`config.mk`:
```
export PLATFORM = ihp-sg13g2
export DESIGN_NAME = reg_dump_tx
export DESIGN_NICKNAME = d
export VERILOG_FILES = /design/src/rtl/reg_dump_tx.sv
export SDC_FILE = /design/constraint.sdc
export NUM_CORES = 1
export LEC_CHECK = 0
export BUFFER_PORTS_ARGS = -buffer_cell sg13g2_buf_4
export CAP_MARGIN = 20
export CORE_ASPECT_RATIO = 0.5
export CORE_MARGIN = 20
export CORE_UTILIZATION = 44
export DETAILED_ROUTE_END_ITERATION = 8
export PLACE_DENSITY = 0.63
export SYNTH_ARGS = -nofsm -noshare
export SYNTH_HDL_FRONTEND = slang
export SYNTH_SLANG_ARGS = --single-unit
```
`constraint.sdc`:
```
create_clock -name clk -period 2.19 [get_ports clk]
set_clock_uncertainty 0.2 [all_clocks]
set_input_delay 0.219 -clock clk [delete_from_list [all_inputs] [get_ports clk]]
set_output_delay 0.219 -clock clk [all_outputs]
set_load 0.005 [all_outputs]
```
`src/rtl/reg_dump_tx.sv`:
```
// reg_dump_tx
//   Snapshots a register set on request and streams it out one byte at a
//   time through a UART-style start/done handshake. Registers go out in
//   order reg0..reg(num_regs-1), each most-significant byte first.
//
// Ports
//   clk         single clock, rising edge
//   reset       synchronous, active-high
//   dump_start  one-cycle request; accepted only while idle
//   in_reg0..7  live register values (len_data bits each)
//   tx_done     one-cycle pulse from the transmitter: current byte sent
//   tx_start    one-cycle pulse: transmitter should send tx_data
//   tx_data     registered byte to transmit, held until tx_done
//   busy        high while a dump is in progress (SEND/WAIT/DONE)
//   dump_done   one-cycle pulse after the last byte is acknowledged
//
// The port list carries eight register inputs; num_regs selects how many
// of them (starting at in_reg0) form the dump, so num_regs must be <= 8.
module reg_dump_tx #(
   parameter int len_data = 32,
   parameter int num_regs = 8,
   parameter int len_byte = 8
) (
   input  logic                clk,
   input  logic                reset,
   input  logic                dump_start,
   input  logic [len_data-1:0] in_reg0,
   input  logic [len_data-1:0] in_reg1,
   input  logic [len_data-1:0] in_reg2,
   input  logic [len_data-1:0] in_reg3,
   input  logic [len_data-1:0] in_reg4,
   input  logic [len_data-1:0] in_reg5,
   input  logic [len_data-1:0] in_reg6,
   input  logic [len_data-1:0] in_reg7,
   input  logic                tx_done,
   output logic                tx_start,
   output logic [len_byte-1:0] tx_data,
   output logic                busy,
   output logic                dump_done
);

   localparam int TOTAL     = num_regs * len_data;
   localparam int NUM_BYTES = TOTAL / len_byte;
   localparam int CNT_W     = $clog2(NUM_BYTES);
   localparam logic [CNT_W-1:0] LAST = CNT_W'(NUM_BYTES - 1);

   typedef enum logic [1:0] {
      IDLE,
      SEND,
      WAIT,
      DONE
   } state_t;

   state_t             state;
   state_t             state_nxt;
   logic [CNT_W-1:0]   byte_cnt;
   logic [TOTAL-1:0]   snapshot;
   logic [8*len_data-1:0] all_in;
   logic [TOTAL-1:0]   flat_in;

   // reg0 sits in the most-significant position so that byte k of the
   // stream is simply the k-th byte counted from the top of the vector.
   assign all_in  = {in_reg0, in_reg1, in_reg2, in_reg3,
                     in_reg4, in_reg5, in_reg6, in_reg7};
   assign flat_in = all_in[8*len_data-1 -: TOTAL];

   function automatic logic [len_byte-1:0] pick_byte(
      input logic [TOTAL-1:0] flat,
      input logic [CNT_W-1:0] idx
   );
      logic [TOTAL-1:0] shifted;
      shifted = flat << (len_byte * int'(idx));
      return shifted[TOTAL-1 -: len_byte];
   endfunction

   always_ff @(posedge clk) begin
      if (reset) state <= IDLE;
      else       state <= state_nxt;
   end

   always_comb begin
      state_nxt = state;
      tx_start  = 1'b0;
      busy      = 1'b0;
      dump_done = 1'b0;
      case (state)
         IDLE: begin
            if (dump_start) state_nxt = SEND;
         end
         SEND: begin
            tx_start  = 1'b1;
            busy      = 1'b1;
            state_nxt = WAIT;
         end
         WAIT: begin
            busy = 1'b1;
            if (tx_done) state_nxt = (byte_cnt == LAST) ? DONE : SEND;
         end
         DONE: begin
            busy      = 1'b1;
            dump_done = 1'b1;
            state_nxt = IDLE;
         end
         default: state_nxt = IDLE;
      endcase
   end

   // tx_data is loaded on the edge that enters SEND, so it is already valid
   // while tx_start is high. Byte 0 comes straight from the inputs because
   // the snapshot is being written on that same edge.
   always_ff @(posedge clk) begin
      if (reset) begin
         byte_cnt <= '0;
         snapshot <= '0;
         tx_data  <= '0;
      end else begin
         case (state)
            IDLE: begin
               if (dump_start) begin
                  snapshot <= flat_in;
                  byte_cnt <= '0;
                  tx_data  <= pick_byte(flat_in, '0);
               end
            end
            WAIT: begin
               if (tx_done && (byte_cnt != LAST)) begin
                  byte_cnt <= byte_cnt + CNT_W'(1);
                  tx_data  <= pick_byte(snapshot, byte_cnt + CNT_W'(1));
               end
            end
            default: ;
         endcase
      end
   end

endmodule

```
`ihp-sg13g2_excerpts/config.mk`:
```
# Some lines of ihp-sg13g2/config.mk
# A value set with ?= is a default, which the design's own settings replace.
export DONT_USE_CELLS += \
sg13g2_lgcp_1 \
sg13g2_sighold \
sg13g2_slgcp_1 \
sg13g2_dfrbp_2
export CORE_MARGIN ?= 17.5
export PLACE_DENSITY ?= 0.65
export MIN_ROUTING_LAYER    ?= Metal2
export MAX_ROUTING_LAYER    ?= Metal5
```
`ihp-sg13g2_excerpts/tech.lef`:
```
# Some lines of ihp-sg13g2/lef/sg13g2_tech.lef
LAYER Metal2
  TYPE ROUTING ;
  DIRECTION VERTICAL ;
  PITCH 0.48 ;
  WIDTH 0.20 ;
END Metal2
LAYER Metal3
  TYPE ROUTING ;
  DIRECTION HORIZONTAL ;
  PITCH 0.42 ;
  WIDTH 0.20 ;
END Metal3
LAYER Metal4
  TYPE ROUTING ;
  DIRECTION VERTICAL ;
  PITCH 0.48 ;
  WIDTH 0.20 ;
END Metal4
LAYER Metal5
  TYPE ROUTING ;
  DIRECTION HORIZONTAL ;
  PITCH 0.42 ;
  WIDTH 0.20 ;
END Metal5
# Some lines of ihp-sg13g2/lef/sg13g2_stdcell.lef
SITE CoreSite
  CLASS CORE ;
  SIZE 0.48 BY 3.78 ;
END CoreSite
```
`ihp-sg13g2_excerpts/setRC.tcl`:
```
# Some lines of ihp-sg13g2/setRC.tcl
# Resistance in kohm and capacitance in pF, per um of wire. Final timing uses extracted values instead.
set_layer_rc -layer Metal2 -resistance 2.53519E-03 -capacitance 1.69121E-04
set_layer_rc -layer Metal3 -resistance 1.54329E-03 -capacitance 1.82832E-04
set_layer_rc -layer Metal4 -resistance 6.31424E-04 -capacitance 1.66454E-04
set_layer_rc -layer Metal5 -resistance 6.84051E-04 -capacitance 8.57431E-05
set_wire_rc -signal -resistance 2.07259E-03 -capacitance 1.73072E-04
set_wire_rc -clock -resistance 2.48603E-03 -capacitance 1.44812E-04
```
`ihp-sg13g2_excerpts/cells.lib`:
```
/* Parts of the Liberty data used for synthesis and timing (excerpt, values as in the source).
   Cells: for some kinds of gate, the type with the most instances after synthesis. It also covers
   part of the worst setup path after synthesis. Some of that path's arcs have their delay table,
   with only the index points near the path's slews and loads. Other cells, attributes and tables
   are omitted. */
/* ihp-sg13g2/lib/sg13g2_stdcell_typ_1p20V_25C.lib */
library (sg13g2_stdcell_typ_1p20V_25C) {
  delay_model : table_lookup;
  capacitive_load_unit (1,pf);
  leakage_power_unit : "1pW";
  time_unit : "1ns";
  voltage_unit : "1V";
  nom_temperature : 25;
  nom_voltage : 1.2;
  operating_conditions (sg13g2_stdcell_typ_1p20V_25C) {
    process : 1;
    temperature : 25;
    voltage : 1.2;
  }
  lu_table_template (TIMING_DELAY_7x7ds1) {
    variable_1 : input_net_transition;
    variable_2 : total_output_net_capacitance;
  }
  cell (sg13g2_a21oi_1) {
    area : 9.072;
    cell_leakage_power : 114.477;
    pin (Y) {
      direction : "output";
      function : "!((A1*A2)+B1)";
      max_capacitance : 0.3;
    }
    pin (A1) {
      direction : "input";
      capacitance : 0.00301392;
      rise_capacitance : 0.00298592;
      fall_capacitance : 0.00304192;
    }
    pin (A2) {
      direction : "input";
      capacitance : 0.00304949;
      rise_capacitance : 0.00309582;
      fall_capacitance : 0.00300316;
    }
    pin (B1) {
      direction : "input";
      capacitance : 0.00287829;
      rise_capacitance : 0.0029488;
      fall_capacitance : 0.00280779;
    }
  }
  cell (sg13g2_and3_1) {
    area : 12.7008;
    pin (X) {
      direction : "output";
      function : "(A*B*C)";
      max_capacitance : 0.3;
      timing () {
        related_pin : "B";
        timing_sense : positive_unate;
        timing_type : combinational;
        cell_rise (TIMING_DELAY_7x7ds1) {
          index_1 ("0.0186, 0.0966, 0.174");
          index_2 ("0.001, 0.0234");
          values ( \
            "0.0991048, 0.174572", \
            "0.129781, 0.205969", \
            "0.152556, 0.230409" \
          );
        }
      }
    }
    pin (A) {
      direction : "input";
      capacitance : 0.00253572;
      rise_capacitance : 0.0025286;
      fall_capacitance : 0.00254283;
    }
    pin (B) {
      direction : "input";
      capacitance : 0.00251441;
      rise_capacitance : 0.00255653;
      fall_capacitance : 0.00247229;
    }
    pin (C) {
      direction : "input";
      capacitance : 0.00252248;
      rise_capacitance : 0.00257661;
      fall_capacitance : 0.00246835;
    }
  }
  cell (sg13g2_buf_1) {
    area : 7.2576;
    cell_leakage_power : 110.317;
    pin (X) {
      direction : "output";
      function : "A";
      max_capacitance : 0.3;
    }
    pin (A) {
      direction : "input";
      capacitance : 0.00226339;
      rise_capacitance : 0.00229273;
      fall_capacitance : 0.00223405;
    }
  }
  cell (sg13g2_buf_8) {
    area : 23.5872;
    pin (X) {
      direction : "output";
      function : "A";
      max_capacitance : 2.4;
      timing () {
        related_pin : "A";
        timing_sense : positive_unate;
        timing_type : combinational;
        cell_rise (TIMING_DELAY_7x7ds1) {
          index_1 ("0.0186, 0.0966");
          index_2 ("0.001, 0.1872");
          values ( \
            "0.0558704, 0.128711", \
            "0.0936785, 0.167695" \
          );
        }
      }
    }
    pin (A) {
      direction : "input";
      capacitance : 0.00856578;
      rise_capacitance : 0.00870885;
      fall_capacitance : 0.00842272;
    }
  }
  cell (sg13g2_dfrbpq_1) {
    area : 48.9888;
    cell_leakage_power : 510.516;
    pin (Q) {
      direction : "output";
      function : "IQ";
      max_capacitance : 0.3;
    }
    pin (CLK) {
      direction : "input";
      capacitance : 0.00276968;
      rise_capacitance : 0.00296935;
      fall_capacitance : 0.00253673;
    }
    pin (D) {
      direction : "input";
      capacitance : 0.00141962;
      rise_capacitance : 0.00140953;
      fall_capacitance : 0.00142972;
    }
    pin (RESET_B) {
      direction : "input";
      capacitance : 0.00508666;
      rise_capacitance : 0.00509659;
      fall_capacitance : 0.00507838;
    }
    ff (IQ,IQN) {
      clear : "RESET_B'";
      clocked_on : "CLK";
      next_state : "D";
    }
  }
  cell (sg13g2_nand2_1) {
    area : 7.2576;
    cell_leakage_power : 81.2456;
    pin (Y) {
      direction : "output";
      function : "!(A*B)";
      max_capacitance : 0.3;
    }
    pin (A) {
      direction : "input";
      capacitance : 0.00288593;
      rise_capacitance : 0.00292764;
      fall_capacitance : 0.00284422;
    }
    pin (B) {
      direction : "input";
      capacitance : 0.00297812;
      rise_capacitance : 0.00309603;
      fall_capacitance : 0.0028602;
    }
  }
  cell (sg13g2_nand3_1) {
    area : 9.072;
    pin (Y) {
      direction : "output";
      function : "!(A*B*C)";
      max_capacitance : 0.3;
      timing () {
        related_pin : "A";
        timing_sense : negative_unate;
        timing_type : combinational;
        cell_fall (TIMING_DELAY_7x7ds1) {
          index_1 ("0.0186, 0.0966");
          index_2 ("0.001, 0.0234");
          values ( \
            "0.0439296, 0.180243", \
            "0.0694206, 0.217081" \
          );
        }
      }
    }
    pin (A) {
      direction : "input";
      capacitance : 0.00287977;
      rise_capacitance : 0.00291574;
      fall_capacitance : 0.0028438;
    }
    pin (B) {
      direction : "input";
      capacitance : 0.00300949;
      rise_capacitance : 0.00311491;
      fall_capacitance : 0.00290407;
    }
    pin (C) {
      direction : "input";
      capacitance : 0.00297917;
      rise_capacitance : 0.00310025;
      fall_capacitance : 0.00285809;
    }
  }
  cell (sg13g2_o21ai_1) {
    area : 9.072;
    cell_leakage_power : 126.64;
    pin (Y) {
      direction : "output";
      function : "!((A1+A2)*B1)";
      max_capacitance : 0.3;
    }
    pin (A1) {
      direction : "input";
      capacitance : 0.00337155;
      rise_capacitance : 0.00346418;
      fall_capacitance : 0.00327892;
    }
    pin (A2) {
      direction : "input";
      capacitance : 0.0033406;
      rise_capacitance : 0.00352754;
      fall_capacitance : 0.00315366;
    }
    pin (B1) {
      direction : "input";
      capacitance : 0.00320963;
      rise_capacitance : 0.00329962;
      fall_capacitance : 0.00311964;
    }
  }
  cell (sg13g2_xnor2_1) {
    area : 14.5152;
    pin (Y) {
      direction : "output";
      function : "!(A^B)";
      max_capacitance : 0.3;
      timing () {
        related_pin : "B";
        timing_sense : non_unate;
        timing_type : combinational;
        cell_rise (TIMING_DELAY_7x7ds1) {
          index_1 ("0.0186, 0.0966, 0.174");
          index_2 ("0.001, 0.0234, 0.039");
          values ( \
            "0.04714, 0.18021, 0.270233", \
            "0.0754391, 0.216223, 0.306536", \
            "0.0931871, 0.250497, 0.341779" \
          );
        }
      }
    }
    pin (A) {
      direction : "input";
      capacitance : 0.00562179;
      rise_capacitance : 0.00565498;
      fall_capacitance : 0.0055886;
    }
    pin (B) {
      direction : "input";
      capacitance : 0.00508831;
      rise_capacitance : 0.00510961;
      fall_capacitance : 0.00506701;
    }
  }
}
```
=== Use of the excerpt's cells after synthesis ===
{| class="wikitable"
|+ Instances and area
! cell !! count !! area of all instances (µm²)
|-
| nand2_1 || 533 || 3868.3
|-
| a21oi_1 || 297 || 2694.4
|-
| dfrbpq_1 || 271 || 13276.0
|-
| buf_1 || 103 || 747.5
|-
| o21ai_1 || 48 || 435.5
|-
| nand3_1 || 7 || 63.5
|-
| xnor2_1 || 4 || 58.1
|-
| buf_8 || 3 || 70.8
|-
| and3_1 || 2 || 25.4
|-
| types not in the excerpt (21) || 256 || 3629.0
|-
| total || 1524 || 24868.4
|}

=== Slew, load and delay along the worst setup path after synthesis ===
OpenSTA, ideal clock, no wires.

* Path type: register to register
* Launch clock arrival: 0.0000 ns

{| class="wikitable"
|+ Arc by arc
! cell !! arc !! edge in and out !! input transition (ns) !! load (pF) !! arc delay (ns)
|-
| dfrbpq_1 || CLK -> Q || rise -> rise || 0.0000 || 0.0087 || 0.1698
|-
| buf_8 || A -> X || rise -> rise || 0.0467 || 0.0215 || 0.0776
|-
| and3_1 || B -> X || rise -> rise || 0.0255 || 0.0027 || 0.1074
|-
| buf_2 || A -> X || rise -> rise || 0.0310 || 0.0104 || 0.0764
|-
| and2_1 || B -> X || rise -> rise || 0.0336 || 0.0039 || 0.0856
|-
| buf_4 || A -> X || rise -> rise || 0.0307 || 0.0144 || 0.0883
|-
| xnor2_1 || B -> Y || rise -> rise || 0.0324 || 0.0114 || 0.1148
|-
| and2_1 || B -> X || rise -> rise || 0.1246 || 0.0087 || 0.1335
|-
| buf_8 || A -> X || rise -> rise || 0.0510 || 0.0208 || 0.0794
|-
| nand3_1 || A -> Y || rise -> fall || 0.0254 || 0.0025 || 0.0552
|-
| and3_1 || B -> X || fall -> fall || 0.0576 || 0.0029 || 0.0891
|-
| a221oi_1 || B1 -> Y || fall -> rise || 0.0228 || 0.0014 || 0.1005
|}

* Arrival: 1.1775 ns
* Required time: 1.8521 ns
* Slack: 0.6746 ns

==> impl_metrics.tcl <==
set metrics [dict create \
    overflow 0 \
    antenna_found_initial 0 \
    gp_congestion 0.516 \
    drive_gt1_share_pct 13.8 \
    grtUsagemetal2_pct 29.1 \
    worst-setup-path-type "reg -> reg" \
    ff_latch_area_um2 13300 \
    busiest_layer "Metal2" \
    drt_pass1_iterations 5 \
    cp.required_ps 2110 \
    cts_tree "built" \
    die_area_um2 78300 \
    synth_area_leaders "dfrbpq_1, nand2_1, a21oi_1" \
    die_h_um 208 \
    yosysTopAreaCell "dfrbpq_1" \
    fin_cells 2447 \
    setup_viol 0 \
    place.detailed.hpwl_um 52400 \
    dp.cells 2138 \
    synth_seq_cells 271 \
    clkSlewWorstSetupHoldPaths_ps 30 \
    drt-total-wl_um 68100 \
    nFillCells 2554 \
    ys_seq_area_share_pct 53.4 \
    hp-class "reg -> reg" \
    synth_commonest_cells "nand2_1, a21oi_1, dfrbpq_1" \
    diodes 0 \
    placementRows 43 \
    grt_pass1_vias 14000 \
    hold_ws_ps 94.5 \
    grt_pass1_wl_um 101000 \
    cts_setup_buffers 0 \
    finish.instance_area_um2 37700 \
    grt_use_metal4_pct 0.0999 \
    first_iter_violations 747 \
    final_util_pct 69.0 \
    ctsResizeCount 0 \
    syn-cell-area_um2 24900 \
    ant_nets 0 \
    drc_errors 0 \
    core_area_um2 54600 \
    cts_buffers 43 \
    hold_violations 0 \
    crit_arrival_ps 1940 \
    drv_slew 0 \
    die_x_um 376 \
    max-vdd-ir-drop_mv 15.9 \
    syn-mean-instance-area_um2 16.3 \
    start_util_pct 45.5 \
    synthFlopType "dfrbpq_1" \
    htree_levels 3 \
    powerDensity_nw_per_um2 356 \
    synthCells 1524 \
    synth_most_common_cell "nand2_1" \
    grt_usage_pct 11.1 \
    root_buffer "buf_16" \
    syn_to_final_growth_pct 51.6 \
    fin_crit_sh_pct 92.3 \
    finalPower_mw 13.4 \
    max_freq_mhz 494 \
    grt_max_degree 9 \
    clock-sinks 271 \
    yosys_warnings 1 \
    cp-start-kind "flop" \
    max-slew-margin-rel_pct 88.5 \
    io_buffers 270 \
    setup_slack_ps 168 \
    dpl_cell_area_um2 31200 \
    wl_per_cell_um 27.8 \
    multi_input_area_um2 10400 \
    grt_util_metal3_pct 16.8 \
    fin_crit_ps 2020 \
    via_per_inst 5.48 \
    drv_fanout 0 \
    synth_top_area_share_pct 53.4 \
    dp_worst_setup_slack_ps 208 \
    rsz0062_at_grt "false" \
    setup_tns_ps 0 \
    maxCapViolCount 0 \
    crit_path_end_kind "flop" \
    outcome "finished, final reports clean" \
    taps 0 \
    synth_cell_type_count 30 \
    p_leak_nw 1360 \
    cts_buffer_depth 3 \
    io_pins 271 \
    final_nets 2702 \
    clk_latency_ps 260 \
    num_vias 13400 \
    tightest_slew_ps 288 \
    critPathMaxFanout 8 \
]
[cell usage in the layout, fill, tap and decap left out, types with 2 or more instances in the layout]
cell	count
nand2_1	533
a21oi_1	297
buf_4	275
dfrbpq_1	271
tiehi	271
dlygate4sd3_1	259
buf_1	196
buf_16	49
o21ai_1	48
a22oi_1	42
mux2_1	37
a221oi_1	29
mux4_1	27
nor2_1	26
inv_1	15
nor2b_1	12
and2_1	11
buf_2	10
nand3_1	7
nand2b_1	7
xnor2_1	4
a21o_1	4
or3_1	3
nor3_1	3
and3_1	2
nor4_1	2
or2_1	2
[worst max-delay path, cell delays in order (launching register included)]
cell and delay [ps]:
dfrbpq_1 340, buf_1 260, buf_1 220, buf_1 170
a21oi_1 80, a22oi_1 140, o21ai_1 80, a221oi_1 150
o21ai_1 80, a221oi_1 150
[layout make-up]
type | instances | area share [%]
tie | 271 | 5.22
timing repair buffer | 741 | 25.9
clock inverter | 1 | 0.0144
inverter | 14 | 0.202
multi-input combinational | 1100 | 27.6
clock buffer | 49 | 5.90
sequential | 271 | 35.2
[power by group]
group / internal [mW] / switching [mW]
combinational: 0.760 / 0.628
sequential: 7.10 / 0.128
clock: 3.25 / 1.55
[flip-flops by register name (all words and copies together), names as in the netlist]
signal and flops:
snapshot 256, tx_data 8, state 2, byte_cnt 5
[layer usage]
layer	share of wire, %	routed length, um
Metal2	56	37900
Metal3	41	28100
Metal4	2.9	1980
Metal5	0.13	86
[path summary, 6_finish.rpt]
check,cells past startpoint,end,slack [ps],from
worst max-delay path,9,tx_data[0],170,byte_cnt[1]
worst min-delay path,2,snapshot[129],90,snapshot[129]
worst max register to register,9,tx_data[0],170,byte_cnt[1]
worst min register to register,2,snapshot[129],90,snapshot[129]
[cells by family (layout without fill, tap and decap cells)]
group,after synthesis,count (layout),share of synthesized area (%)
AO/OA/AOI/OAI,420,420,16.3
multiplexers,64,64,6.84
AND/OR/NAND/NOR,612,612,18.4
flip-flops,271,271,53.4
other,1,271,0.0292
buffers and inverters,152,805,4.83
XOR/XNOR,4,4,0.233
[repair_timing]
action / 4_1_cts / 5_1_grt
hold endpoints to repair: 260 / 0
endpoints found under the setup margin: 0 / 0
hold buffers: 259 / 0
Note: power is estimated with default switching activity, not from simulation.
